## config.mk

```make
export PLATFORM = ihp-sg13g2
export DESIGN_NAME = regfile_wb_queue
export DESIGN_NICKNAME = d
export VERILOG_FILES = /design/src/rtl/regfile_wb_queue.sv
export SDC_FILE = /design/constraint.sdc
export NUM_CORES = 1
export LEC_CHECK = 0
export BUFFER_PORTS_ARGS = -buffer_cell sg13g2_buf_2
export CAP_MARGIN = 20
export CORE_MARGIN = 18
export CORE_UTILIZATION = 40
export CTS_CLUSTER_DIAMETER = 120
export CTS_CLUSTER_SIZE = 8
export DETAILED_ROUTE_END_ITERATION = 12
export PLACE_DENSITY_LB_ADDON = 0.2
export SETUP_SLACK_MARGIN = 0.1
export SYNTH_ARGS = -nofsm -noshare
export SYNTH_HDL_FRONTEND = slang
export SYNTH_SLANG_ARGS = --single-unit
```

## constraint.sdc

```tcl
create_clock -name Clk -period 1.3 [get_ports Clk]
set_clock_uncertainty 0.2 [all_clocks]
set_input_delay 0.13 -clock Clk [delete_from_list [all_inputs] [get_ports Clk]]
set_output_delay 0.13 -clock Clk [all_outputs]
set_load 0.05 [all_outputs]
```

## src/rtl/regfile_wb_queue.sv

```systemverilog
// rtl/regfile_wb_queue.sv - circular writeback queue draining one entry per cycle into the register file
// Optional bypass lookup enabled by macro WBQ_BYPASS_EN.
module regfile_wb_queue #(
  parameter int DEPTH = 4
) (
  input  logic                   Clk,
  input  logic                   Reset,
  input  logic                   InValid,
  output logic                   InReady,
  input  logic [4:0]             InReg,
  input  logic [31:0]            InData,
  input  logic                   Hold,
  output logic [4:0]             WriteRegister,
  output logic [31:0]            WriteData,
  output logic                   RegWrite,
  output logic [$clog2(DEPTH):0] Count,
  input  logic [4:0]             LookupReg,
  output logic                   LookupHit,
  output logic [31:0]            LookupData
);

  localparam int AW = $clog2(DEPTH);
  localparam int CW = AW + 1;

  logic [4:0]    q_reg  [DEPTH];
  logic [31:0]   q_data [DEPTH];
  logic [AW-1:0] wr_ptr;
  logic [AW-1:0] rd_ptr;
  logic [CW-1:0] count;
  logic          accept;
  logic          push;
  logic          pop;

  // Ready looks only at occupancy so upstream never sees a combinational path through Hold.
  assign InReady = (count < CW'(DEPTH));
  assign accept  = InValid && InReady;
  assign push    = accept && (InReg != 5'd0);
  assign pop     = (count != '0) && !Hold;
  assign Count   = count;

  always_ff @(posedge Clk) begin
    if (!Reset && push) begin
      q_reg[wr_ptr]  <= InReg;
      q_data[wr_ptr] <= InData;
    end
  end

  always_ff @(posedge Clk) begin
    if (Reset) begin
      wr_ptr        <= '0;
      rd_ptr        <= '0;
      count         <= '0;
      RegWrite      <= 1'b0;
      WriteRegister <= '0;
      WriteData     <= '0;
    end else begin
      if (push) begin
        wr_ptr <= wr_ptr + AW'(1);
      end
      if (pop) begin
        rd_ptr        <= rd_ptr + AW'(1);
        WriteRegister <= q_reg[rd_ptr];
        WriteData     <= q_data[rd_ptr];
      end
      RegWrite <= pop;
      count    <= count + CW'(push) - CW'(pop);
    end
  end

`ifdef WBQ_BYPASS_EN
  // Scan oldest to youngest so the last match left standing is the youngest write.
  always_comb begin
    LookupHit  = 1'b0;
    LookupData = '0;
    if (LookupReg != 5'd0) begin
      if (RegWrite && (WriteRegister == LookupReg)) begin
        LookupHit  = 1'b1;
        LookupData = WriteData;
      end
      for (int i = 0; i < DEPTH; i++) begin
        if ((CW'(i) < count) && (q_reg[rd_ptr + AW'(i)] == LookupReg)) begin
          LookupHit  = 1'b1;
          LookupData = q_data[rd_ptr + AW'(i)];
        end
      end
    end
  end
`else
  logic unused_lookup;
  assign unused_lookup = ^LookupReg;
  assign LookupHit     = 1'b0;
  assign LookupData    = '0;
`endif

endmodule

```

==> flow_summary.ini, run 1 <==
[critical_path]
cp_cell_sequence = nand2b_1, a21o_1, nor4_2, buf_2, buf_8, mux2_1
r2r-start = Count[2]$_SDFF_PP0_
required_ns = 1.35
slowest_delay_ns = 0.19
cp-startpoint = Count[2]$_SDFF_PP0_
worst_r2r_path_depth = 6
crit_arrival_ns = 1.37
start_kind = flop
cp_max_fo = 8
path_buf_inv = 2
critPathTopFamily = buffers and inverters
cp_num_cells = 6
path_class = reg -> reg
endpoint = q_data[1][21]$_DFFE_PP_
r2r-end = q_data[1][21]$_DFFE_PP_
crit_path_end_kind = flop
worst_path_max_delay_cell = dfrbpq_2
rrSetupSlack_ns = -0.02

[finish]
fin_cells = 1040
final_core_util = 0.5670
area_growth_pct = 40.52
diodes = 0
final_nets = 1085
largest_reg_flops = 128
drive_above_1_share = 0.2712
num-fill-cells = 1944

[route]
wl_metal2_um = 15140
ant_nets = 0
top_layer = Metal4
route.metal3.wl_um = 12300
metal4_length_um = 99
num_vias = 5286
wl_per_cell_um = 26.48
totalWireLength_um = 27530
drc = 0
viasPerCell = 5.083
dr.pass1.iters = 4
drt_iter0_drc = 116

[timing]
holdWs_ns = -0.2161
fmax_mhz = 759.2
relSlewSlack = 0.8912
drv_fanout = 1
hold_viol = 4
tns_ns = -0.1044
rsz0062_at_grt = true
tightest_slew_ns = 0.2727
finalCriticalPeriod_ns = 1.317
postLayoutSetupSlackWorst_ns = -0.01725
period_share = 1.013
final_max_slew_viol_count = 0
setup_viol = 9

[power]
p_per_area_mw_per_mm2 = 815.7
clkPwrFrac = 0.304
finalPower_w = 0.01798
p_int_w = 0.01490
p_sw_w = 0.003076
comb_power_share = 0.120
seqPwrFrac = 0.575
p_leak_nw = 1248
peakVddDrop_mv = 10.07
switching_share = 0.1711

[synth]
synthesis.yosys.warnings = 1
ys_ff_latch = 193
netlist_area_mm2 = 0.01569
synthCells = 613
avgSynthCellArea_um2 = 25.59
yosysSeqAreaShare = 0.6028
yosysUniqueCellTypes = 29

[clocking]
holdBufCountCts = 39
cts_inserted_buffers = 49
cts.sinks = 193
root_buffer = buf_8
clkTransAtPathRegs_ns = 0.03
clockBufferDepth = 3
cts_tree = done
htreeDepth = 5
clk_latency_ns = 0.37

[run_status]
status = finished, violations left
violations = hold timing, fanout limit, setup timing

[place]
io_buffers = 82
dp_cells = 924
gp_congestion = 0.4849
pre_cts_slack_ns = -0.06583
place_hpwl_um = 19880

[floorplan]
die_y_um = 234.0
std_cell_rows = 52
io_pins = 121
die_area_mm2 = 0.05477
tap_cells = 0
die_w_um = 234.0
core_mm2 = 0.03887
initial_utilization = 0.4035

[flow_run]
max_cap_violations = 0

[global_routing]
grt_usage = 0.06668
antenna_found_initial = 0
grt_pass1_wl_um = 41590
gr-total-overflow = 0
grt_max_degree = 17
grt_pass1_vias = 5935

[min_path]
hp-class = in -> reg
[cell usage after synthesis (all sizes together)]
cell type    n  area, um2
nor4         2      32.66
nand3        2      18.14
and3         1      12.70
inv          5      27.22
nand4        1      10.89
tielo        1      7.258
nand2       75      544.3
nor3         3      34.47
buf         74      776.6
and4         1      14.52
dfrbpq     193       9455
a21oi       44      404.6
mux2       149       2703
and2         1      9.072
or2          4      36.29
a22oi        1      10.85
a21o         2      25.40
mux4        37       1410
nand2b       2      18.14
o21ai        2      18.14
xnor2        3      43.55
tiehi        1      7.258
nor2         9      65.32
[placed cells by master (no fill, tap or decap), types with 2 or more instances in the layout]
cell type / n
tiehi: 193
dfrbpq_1: 191
mux2_1: 149
buf_2: 94
buf_8: 62
buf_16: 42
nand2_2: 40
dlygate4sd3_1: 39
mux4_1: 37
nand2_1: 35
buf_1: 35
tielo: 33
a21oi_2: 29
a21oi_1: 15
nor2_1: 7
inv_1: 5
buf_4: 4
xnor2_1: 3
or2_1: 3
dfrbpq_2: 2
nor3_2: 2
nor2_2: 2
nand3_1: 2
nand2b_1: 2
a21o_1: 2
nor4_2: 2
o21ai_1: 2
[worst reg2reg max path: stages, from the launching register on]
cell	delay (ns)
dfrbpq_2	0.19
nand2b_1	0.10
a21o_1	0.14
nor4_2	0.15
buf_2	0.16
buf_8	0.11
mux2_1	0.16
[power groups by stage]
stage / Clock [W] / Combinational, W / Sequential, W
final: 0.00547 / 0.00216 / 0.0103
after global routing: 0.00583 / 0.00234 / 0.0105
after CTS: 0.00557 / 0.00209 / 0.0104
after detailed placement: 0 / 0.00189 / 0.0104
after global placement: 0 / 0.00187 / 0.0104
after floorplan: 0 / 0.00142 / 0.0104
[cell families (layout without fill, tap and decap cells)]
group                     after synthesis  after routing  share of synthesized area
xor gates and xnor gates                3              3                   0.002776
other                                   2            226                  0.0009254
AOI/OAI and AO/OA                      49             49                    0.02926
and+or+nand+nor                       101            101                    0.05078
muxes                                 186            186                     0.2622
DFF                                   193            193                     0.6028
buffers and inverters                  79            282                    0.05124
[how the worst min path moves through the flow]
stage / cells past startpoint / start / slack [ns] / to
global route: 2 / InData[17] / -0.25 / q_data[2][17]$_DFFE_PP_
global placement: 2 / WriteData[30]$_SDFFE_PP0P_ / 0.09 / WriteData[30]$_SDFFE_PP0P_
detailed placement: 2 / WriteData[26]$_SDFFE_PP0P_ / 0.09 / WriteData[26]$_SDFFE_PP0P_
floorplan: 1 / InData[22] / 0.06 / q_data[1][22]$_DFFE_PP_
finish: 2 / InData[17] / -0.22 / q_data[0][17]$_DFFE_PP_
CTS: 2 / InData[17] / -0.24 / q_data[0][17]$_DFFE_PP_
[per-stage QoR]
| stage | hold WS (ns) | instance area [um2] |
|---|---|---|
| 3_5_place_dp | 0.08935 | 18400 |
| 5_1_grt | -0.2549 | 22040 |
| 6_report | -0.2161 | 22040 |
| 3_3_place_gp | 0.08664 | 18400 |
| 2_1_floorplan | 0.05913 | 17390 |
| 4_1_cts | -0.2400 | 21320 |
[what timing repair did]
| item | CTS | global route |
|---|---|---|
| endpoints found under the setup margin | 135 | 179 |
| setup buffers | 11 | 14 |
| endpoints found under the hold margin | 171 | 4 |
| gates resized for setup | 87 | 67 |
| pin swaps | 32 | 14 |
[routing by layer]
layer   track usage  vias to the layer above
Metal1            -                     2963
Metal2       0.1635                     2298
Metal3       0.1088                       25
Metal4            0                        0
Metal5            0                        -
[final cells by class]
type                            instances  area (um2)  area share
Inverter                                5       29.03    0.001317
Timing Repair Buffer                  225        3651      0.1656
Multi-Input combinational cell        339        5739      0.2604
Clock inverter                          1       5.443   0.0002470
Clock buffer                           51        1519     0.06890
Sequential cell                       193        9458      0.4291
Tie cell                              226        1640     0.07442
No activity file was read; power rests on OpenSTA's default activity.
==> run 2: changes to the inputs <==
--- a/config.mk
+++ b/config.mk
@@ -12,6 +12,7 @@
 export CTS_CLUSTER_DIAMETER = 120
 export CTS_CLUSTER_SIZE = 8
 export DETAILED_ROUTE_END_ITERATION = 12
+export GPL_ROUTABILITY_DRIVEN = 0
 export PLACE_DENSITY_LB_ADDON = 0.2
 export SETUP_SLACK_MARGIN = 0.1
 export SYNTH_ARGS = -nofsm -noshare
==> constraint.sdc (replaced) <==
create_clock -name Clk -period 1.3 [get_ports Clk]
set_clock_uncertainty 0.2 [all_clocks]
set_input_delay 0.065 -clock Clk [delete_from_list [all_inputs] [get_ports Clk]]
set_output_delay 0.065 -clock Clk [all_outputs]
set_load 0.05 [all_outputs]
==> run 2 against run 1 <==
The run ends with hold timing, fanout limit unresolved. Hold slack better by 0.085 ns. Count of clock-buffer cells in the layout unchanged. Final cell count down 0.77%. First-iteration DRC count up 16%. Utilization down 2.5 points. Die area unchanged. Non-clock buffer count down 8. Routed wire length down 1.8%. Power down 0.77%. Sequential power about the same. Worst setup slack better by 0.034 ns. Largest power group unchanged. Highest routed layer unchanged.
==> flow_summary.ini, run 2 (synthesis results as in run 1) <==
[run_status]
status = finished, violations left
violations = hold timing, fanout limit

[floorplan]
core_mm2 = 0.03887
die_area_mm2 = 0.05477
initial_utilization = 0.4035
io_pins = 121
die_w_um = 234.0
tap_cells = 0
std_cell_rows = 52
die_y_um = 234.0

[min_path]
hp-class = in -> reg
hold_start = InValid

[timing]
finalCriticalPeriod_ns = 1.284
final_max_slew_viol_count = 0
holdWs_ns = -0.1315
fmax_mhz = 779.1
setup_viol = 0
period_share = 0.9874
hold_viol = 7
drv_fanout = 1
tightest_slew_ns = 0.2043
rsz0062_at_grt = true
relSlewSlack = 0.9185

[global_routing]
antenna_found_initial = 0
grt_pass1_vias = 6009
grt_usage = 0.06596
gr-total-overflow = 0
grt_max_degree = 17
grt_pass1_wl_um = 41500

[critical_path]
rrSetupSlack_ns = 0.02
slowest_delay_ns = 0.18
path_class = reg -> reg
critPathTopFamily = simple AND/OR/NAND/NOR gates
r2r-end = q_data[1][17]$_DFFE_PP_
crit_path_end_kind = flop
required_ns = 1.35
worst_path_max_delay_cell = dfrbpq_2
cp_num_cells = 6
cp-startpoint = Count[2]$_SDFF_PP0_
path_buf_inv = 2
crit_arrival_ns = 1.33
worst_r2r_path_depth = 6
r2r-start = Count[2]$_SDFF_PP0_
cp_max_fo = 8
start_kind = flop
endpoint = q_data[1][17]$_DFFE_PP_
cp_cell_sequence = nand2b_1, a21o_1, nor4_2, buf_4, buf_16, mux2_1

[finish]
final_cell_mix = tiehi, dfrbpq_1, mux2_1
multiInputGateArea_mm2 = 0.005458
final_common_cell = tiehi
num-fill-cells = 2022
regArea_mm2 = 0.009458
final_nets = 1077
diodes = 0
largest_reg_flops = 128
drive_above_1_share = 0.1986
area_growth_pct = 34.22
final_core_util = 0.5416

[flow_run]
max_cap_violations = 0

[power]
seqPwrFrac = 0.580
finalPower_w = 0.01784
comb_power_share = 0.115
switching_share = 0.1692
p_int_w = 0.01482
peakVddDrop_mv = 16.62
p_per_area_mw_per_mm2 = 847.4
clkPwrFrac = 0.306
p_leak_nw = 1284
p_sw_w = 0.003019

[route]
dr.pass1.iters = 4
drt_iter0_drc = 134
totalWireLength_um = 27030
drc = 0
wl_per_cell_um = 26.19
metal4_length_um = 28
wl_metal2_um = 14780
ant_nets = 0
route.metal3.wl_um = 12220
num_vias = 5267
viasPerCell = 5.104

[clocking]
cts.sinks = 193
root_buffer = buf_8
clkTransAtPathRegs_ns = 0.03
clockBufferDepth = 3
cts_tree = done
htreeDepth = 5
cts_inserted_buffers = 49
clk_latency_ns = 0.37

[place]
io_buffers = 82
place_hpwl_um = 19960
[run 2: changes by cell type in the layout (fill, tap and decap cells not counted), sizes merged]
cell / previous run / this run
dlygate4sd3: 39 / 40
buf: 237 / 228
[run 2: layer usage]
| layer | global-route usage | share of wire | vias to the layer above |
|---|---|---|---|
| Metal1 | - | - | 2947 |
| Metal2 | 0.1590 | 0.55 | 2312 |
| Metal3 | 0.1098 | 0.45 | 8 |
| Metal4 | 0 | 0.0010 | 0 |
| Metal5 | 0 | 0 | - |
[run 2: final cells by class]
class                      count  share of cell area
sequential                   193              0.4493
timing repair buffer         217              0.1399
inverter                       5            0.001293
multi-input combinational    339              0.2592
clock buffer                  51             0.07214
tie                          226             0.07791
clock inverter                 1           0.0002586
[run 2: what timing repair did]
action                     in CTS  in global routing
hold buffers                   39                  2
setup buffers                   9                 11
pin swaps                       4                  5
hold endpoints to repair      192                 10
gates resized for setup        21                 24
setup endpoints to repair     119                180
[run 2: power groups by stage]
stage | sequential [W] | combinational [W] | clock (W)
floorplan | 0.0104 | 0.00142 | 0
global placement | 0.0104 | 0.00189 | 0
detailed placement | 0.0104 | 0.00191 | 0
CTS | 0.0104 | 0.00204 | 0.00555
global route | 0.0104 | 0.00222 | 0.00579
finish | 0.0103 | 0.00204 | 0.00545
[run 2: through the flow]
stage          std cells  setup WS [ns]  area (um2)  hold slack, ns  TNS [ns]
4_1_cts             1020        0.02160       20820         -0.1451         0
3_3_place_gp         920       -0.02741       18370         0.08443   -0.1968
3_5_place_dp         920       -0.03052       18370         0.08637   -0.4205
5_1_grt             1032       -0.04854       21050         -0.1087    -1.254
2_1_floorplan        837       -0.07989       17390       -0.005868    -2.243
6_report            1032        0.01639       21050         -0.1315         0
[run 2: how the worst min path moves through the flow]
stage	endpoint	cells past startpoint	slack, ns
3_3_place_gp	WriteRegister[3]$_SDFFE_PP0P_	2	0.08
6_report	Count[2]$_SDFF_PP0_	6	-0.13
5_1_grt	Count[2]$_SDFF_PP0_	6	-0.11
3_5_place_dp	q_data[1][13]$_DFFE_PP_	2	0.09
4_1_cts	Count[2]$_SDFF_PP0_	6	-0.15
2_1_floorplan	q_data[1][22]$_DFFE_PP_	1	-0.006
[run 2: worst min-delay path, delay by kind of cell]
family	cells	cell delay [ns]
AOI/OAI and AO/OA	2	0.09
and+or+nand+nor	1	0.05
buffers and inverters	3	0.20
==> run 3: changes to the inputs <==
--- a/config.mk
+++ b/config.mk
@@ -14,6 +14,7 @@
 export DETAILED_ROUTE_END_ITERATION = 12
 export GPL_ROUTABILITY_DRIVEN = 0
 export PLACE_DENSITY_LB_ADDON = 0.2
+export RECOVER_POWER = 25
 export SETUP_SLACK_MARGIN = 0.1
 export SYNTH_ARGS = -nofsm -noshare
 export SYNTH_HDL_FRONTEND = slang
==> run 3 against run 2 <==
The run ends with hold timing, fanout limit, setup timing unresolved. Final cell count stayed put. First-iteration DRC count is 7.5% lower. Clock power hardly changed. Count of clock-buffer cells in the layout stayed put. Die area stayed put. Critical path depth is 2 higher. Routed wire length hardly changed. Largest power group unchanged. Highest routed layer unchanged.
==> flow_summary.ini, run 3 (synthesis results as in run 1) <==
[critical_path]
path_class = in -> reg
worst_path_max_delay_cell = dlygate4sd3_1
slowest_delay_ns = 0.38
crit_path_end_kind = flop
crit_arrival_ns = 1.36
path_buf_inv = 4
start_kind = input port
required_ns = 1.35
critPathTopFamily = buffers and inverters
cp_max_fo = 8
cp_cell_sequence = buf_2, dlygate4sd3_1, nor2_2, a21oi_1, and4_1, buf_16, buf_8, mux2_1

[place]
dp_cells = 920
io_buffers = 82
place_hpwl_um = 19960

[route]
num_vias = 5273
drc = 0
dr.pass1.iters = 4
ant_nets = 0
totalWireLength_um = 27020
viasPerCell = 5.109
drt_iter0_drc = 124
wl_per_cell_um = 26.18

[global_routing]
grt_max_degree = 17
use_metal4 = 0
busiest_layer = Metal2
grt_usage = 0.06596
gr-total-overflow = 0
antenna_found_initial = 0
metal2_usage = 0.1590
grt_pass1_wl_um = 41500
grt_pass1_vias = 6009
grtUsagemetal3 = 0.1098

[timing]
relSlewSlack = 0.8925
final_max_slew_viol_count = 0
finalCriticalPeriod_ns = 1.309
tightest_slew_ns = 0.2695
hold_viol = 4
period_share = 1.007
setup_viol = 7
rsz0062_at_grt = true
fmax_mhz = 764.2
drv_fanout = 1
postLayoutSetupSlackWorst_ns = -0.008535
holdWs_ns = -0.1120

[flow_run]
max_cap_violations = 0

[floorplan]
die_y_um = 234.0
tap_cells = 0
die_w_um = 234.0
core_mm2 = 0.03887
std_cell_rows = 52
die_area_mm2 = 0.05477
initial_utilization = 0.4035
io_pins = 121

[power]
p_per_area_mw_per_mm2 = 850.4
finalPower_w = 0.01782
peakVddDrop_mv = 16.90
p_leak_nw = 1283

[clocking]
cts.sinks = 193
clkTransAtPathRegs_ns = 0.03
clk_latency_ns = 0.37
clockBufferDepth = 3
cts_tree = done
root_buffer = buf_8
cts_inserted_buffers = 49
htreeDepth = 5

[finish]
final_cell_mix = tiehi, dfrbpq_1, mux2_1
fin_cells = 1032
final_common_cell = tiehi
largest_reg_flops = 128
final_nets = 1077
diodes = 0
area_growth_pct = 33.57
drive_above_1_share = 0.1560
final_core_util = 0.5390

[run_status]
violations = hold timing, fanout limit, setup timing
status = finished, violations left

[min_path]
hp-class = in -> reg
## run 3: cell count changes in the layout (fill, tap and decap cells not counted)
cell and change:
and4_1 +1, a21oi_1 +2, and4_2 -1, buf_2 -40, buf_8 -1, buf_1 +41, a21oi_2 -2
## run 3: report_power, final
part / internal, W / switching, W / total [W]
clock: 0.00367 / 0.00178 / 0.00546
sequential: 0.00989 / 0.000449 / 0.0103
combinational: 0.00123 / 0.000785 / 0.00202
## run 3: routing by layer
layer	vias up	share of wire	wire length, um
Metal1	2951	-	-
Metal2	2306	0.55	14780
Metal3	16	0.45	12190
Metal4	0	0.0017	45
Metal5	-	0	0
## run 3: worst min-delay path, cell delays in order
cell and delay [ns]:
buf_2 0.08, inv_1 0.04, a21oi_1 0.06, buf_1 0.08, nand3_1 0.05, a21oi_1 0.05
## run 3: final timing paths
path,from,end,slack [ns],cells after the start
worst min-delay path,InValid,Count[2]$_SDFF_PP0_,-0.11,6
worst max-delay path,InReg[1],q_data[2][10]$_DFFE_PP_,-0.009,8
worst min register to register,WriteRegister[2]$_SDFFE_PP0P_,WriteRegister[2]$_SDFFE_PP0P_,0.09,2
worst max register to register,Count[2]$_SDFF_PP0_,q_data[1][19]$_DFFE_PP_,0.01,6
## run 3: what timing repair did
| action | CTS | global route |
|---|---|---|
| pin swaps | 4 | 5 |
| hold buffers | 39 | 2 |
| resized for setup | 21 | 24 |
| setup buffers | 9 | 11 |
| hold endpoints to repair | 192 | 10 |
| setup endpoints to repair | 119 | 180 |
## run 3: layout make-up
| cell class | count | area (um2) |
|---|---|---|
| timing repair buffer | 217 | 2856 |
| sequential | 193 | 9458 |
| tie | 226 | 1640 |
| fill | 2041 | 17920 |
| inverter | 5 | 27.22 |
| multi-input combinational | 339 | 5445 |
| clock buffer | 51 | 1519 |
| clock inverter | 1 | 5.443 |
## run 3: stage by stage
step / hold WS [ns] / setup TNS, ns / area [um2] / worst slack, ns
CTS: -0.1451 / 0 / 20820 / 0.02160
finish: -0.1120 / -0.03248 / 20950 / -0.008535
global placement: 0.08443 / -0.1968 / 18370 / -0.02741
detailed placement: 0.08637 / -0.4205 / 18370 / -0.03052
floorplan: -0.005868 / -2.243 / 17390 / -0.07989
global route: -0.08686 / -2.445 / 20950 / -0.04968
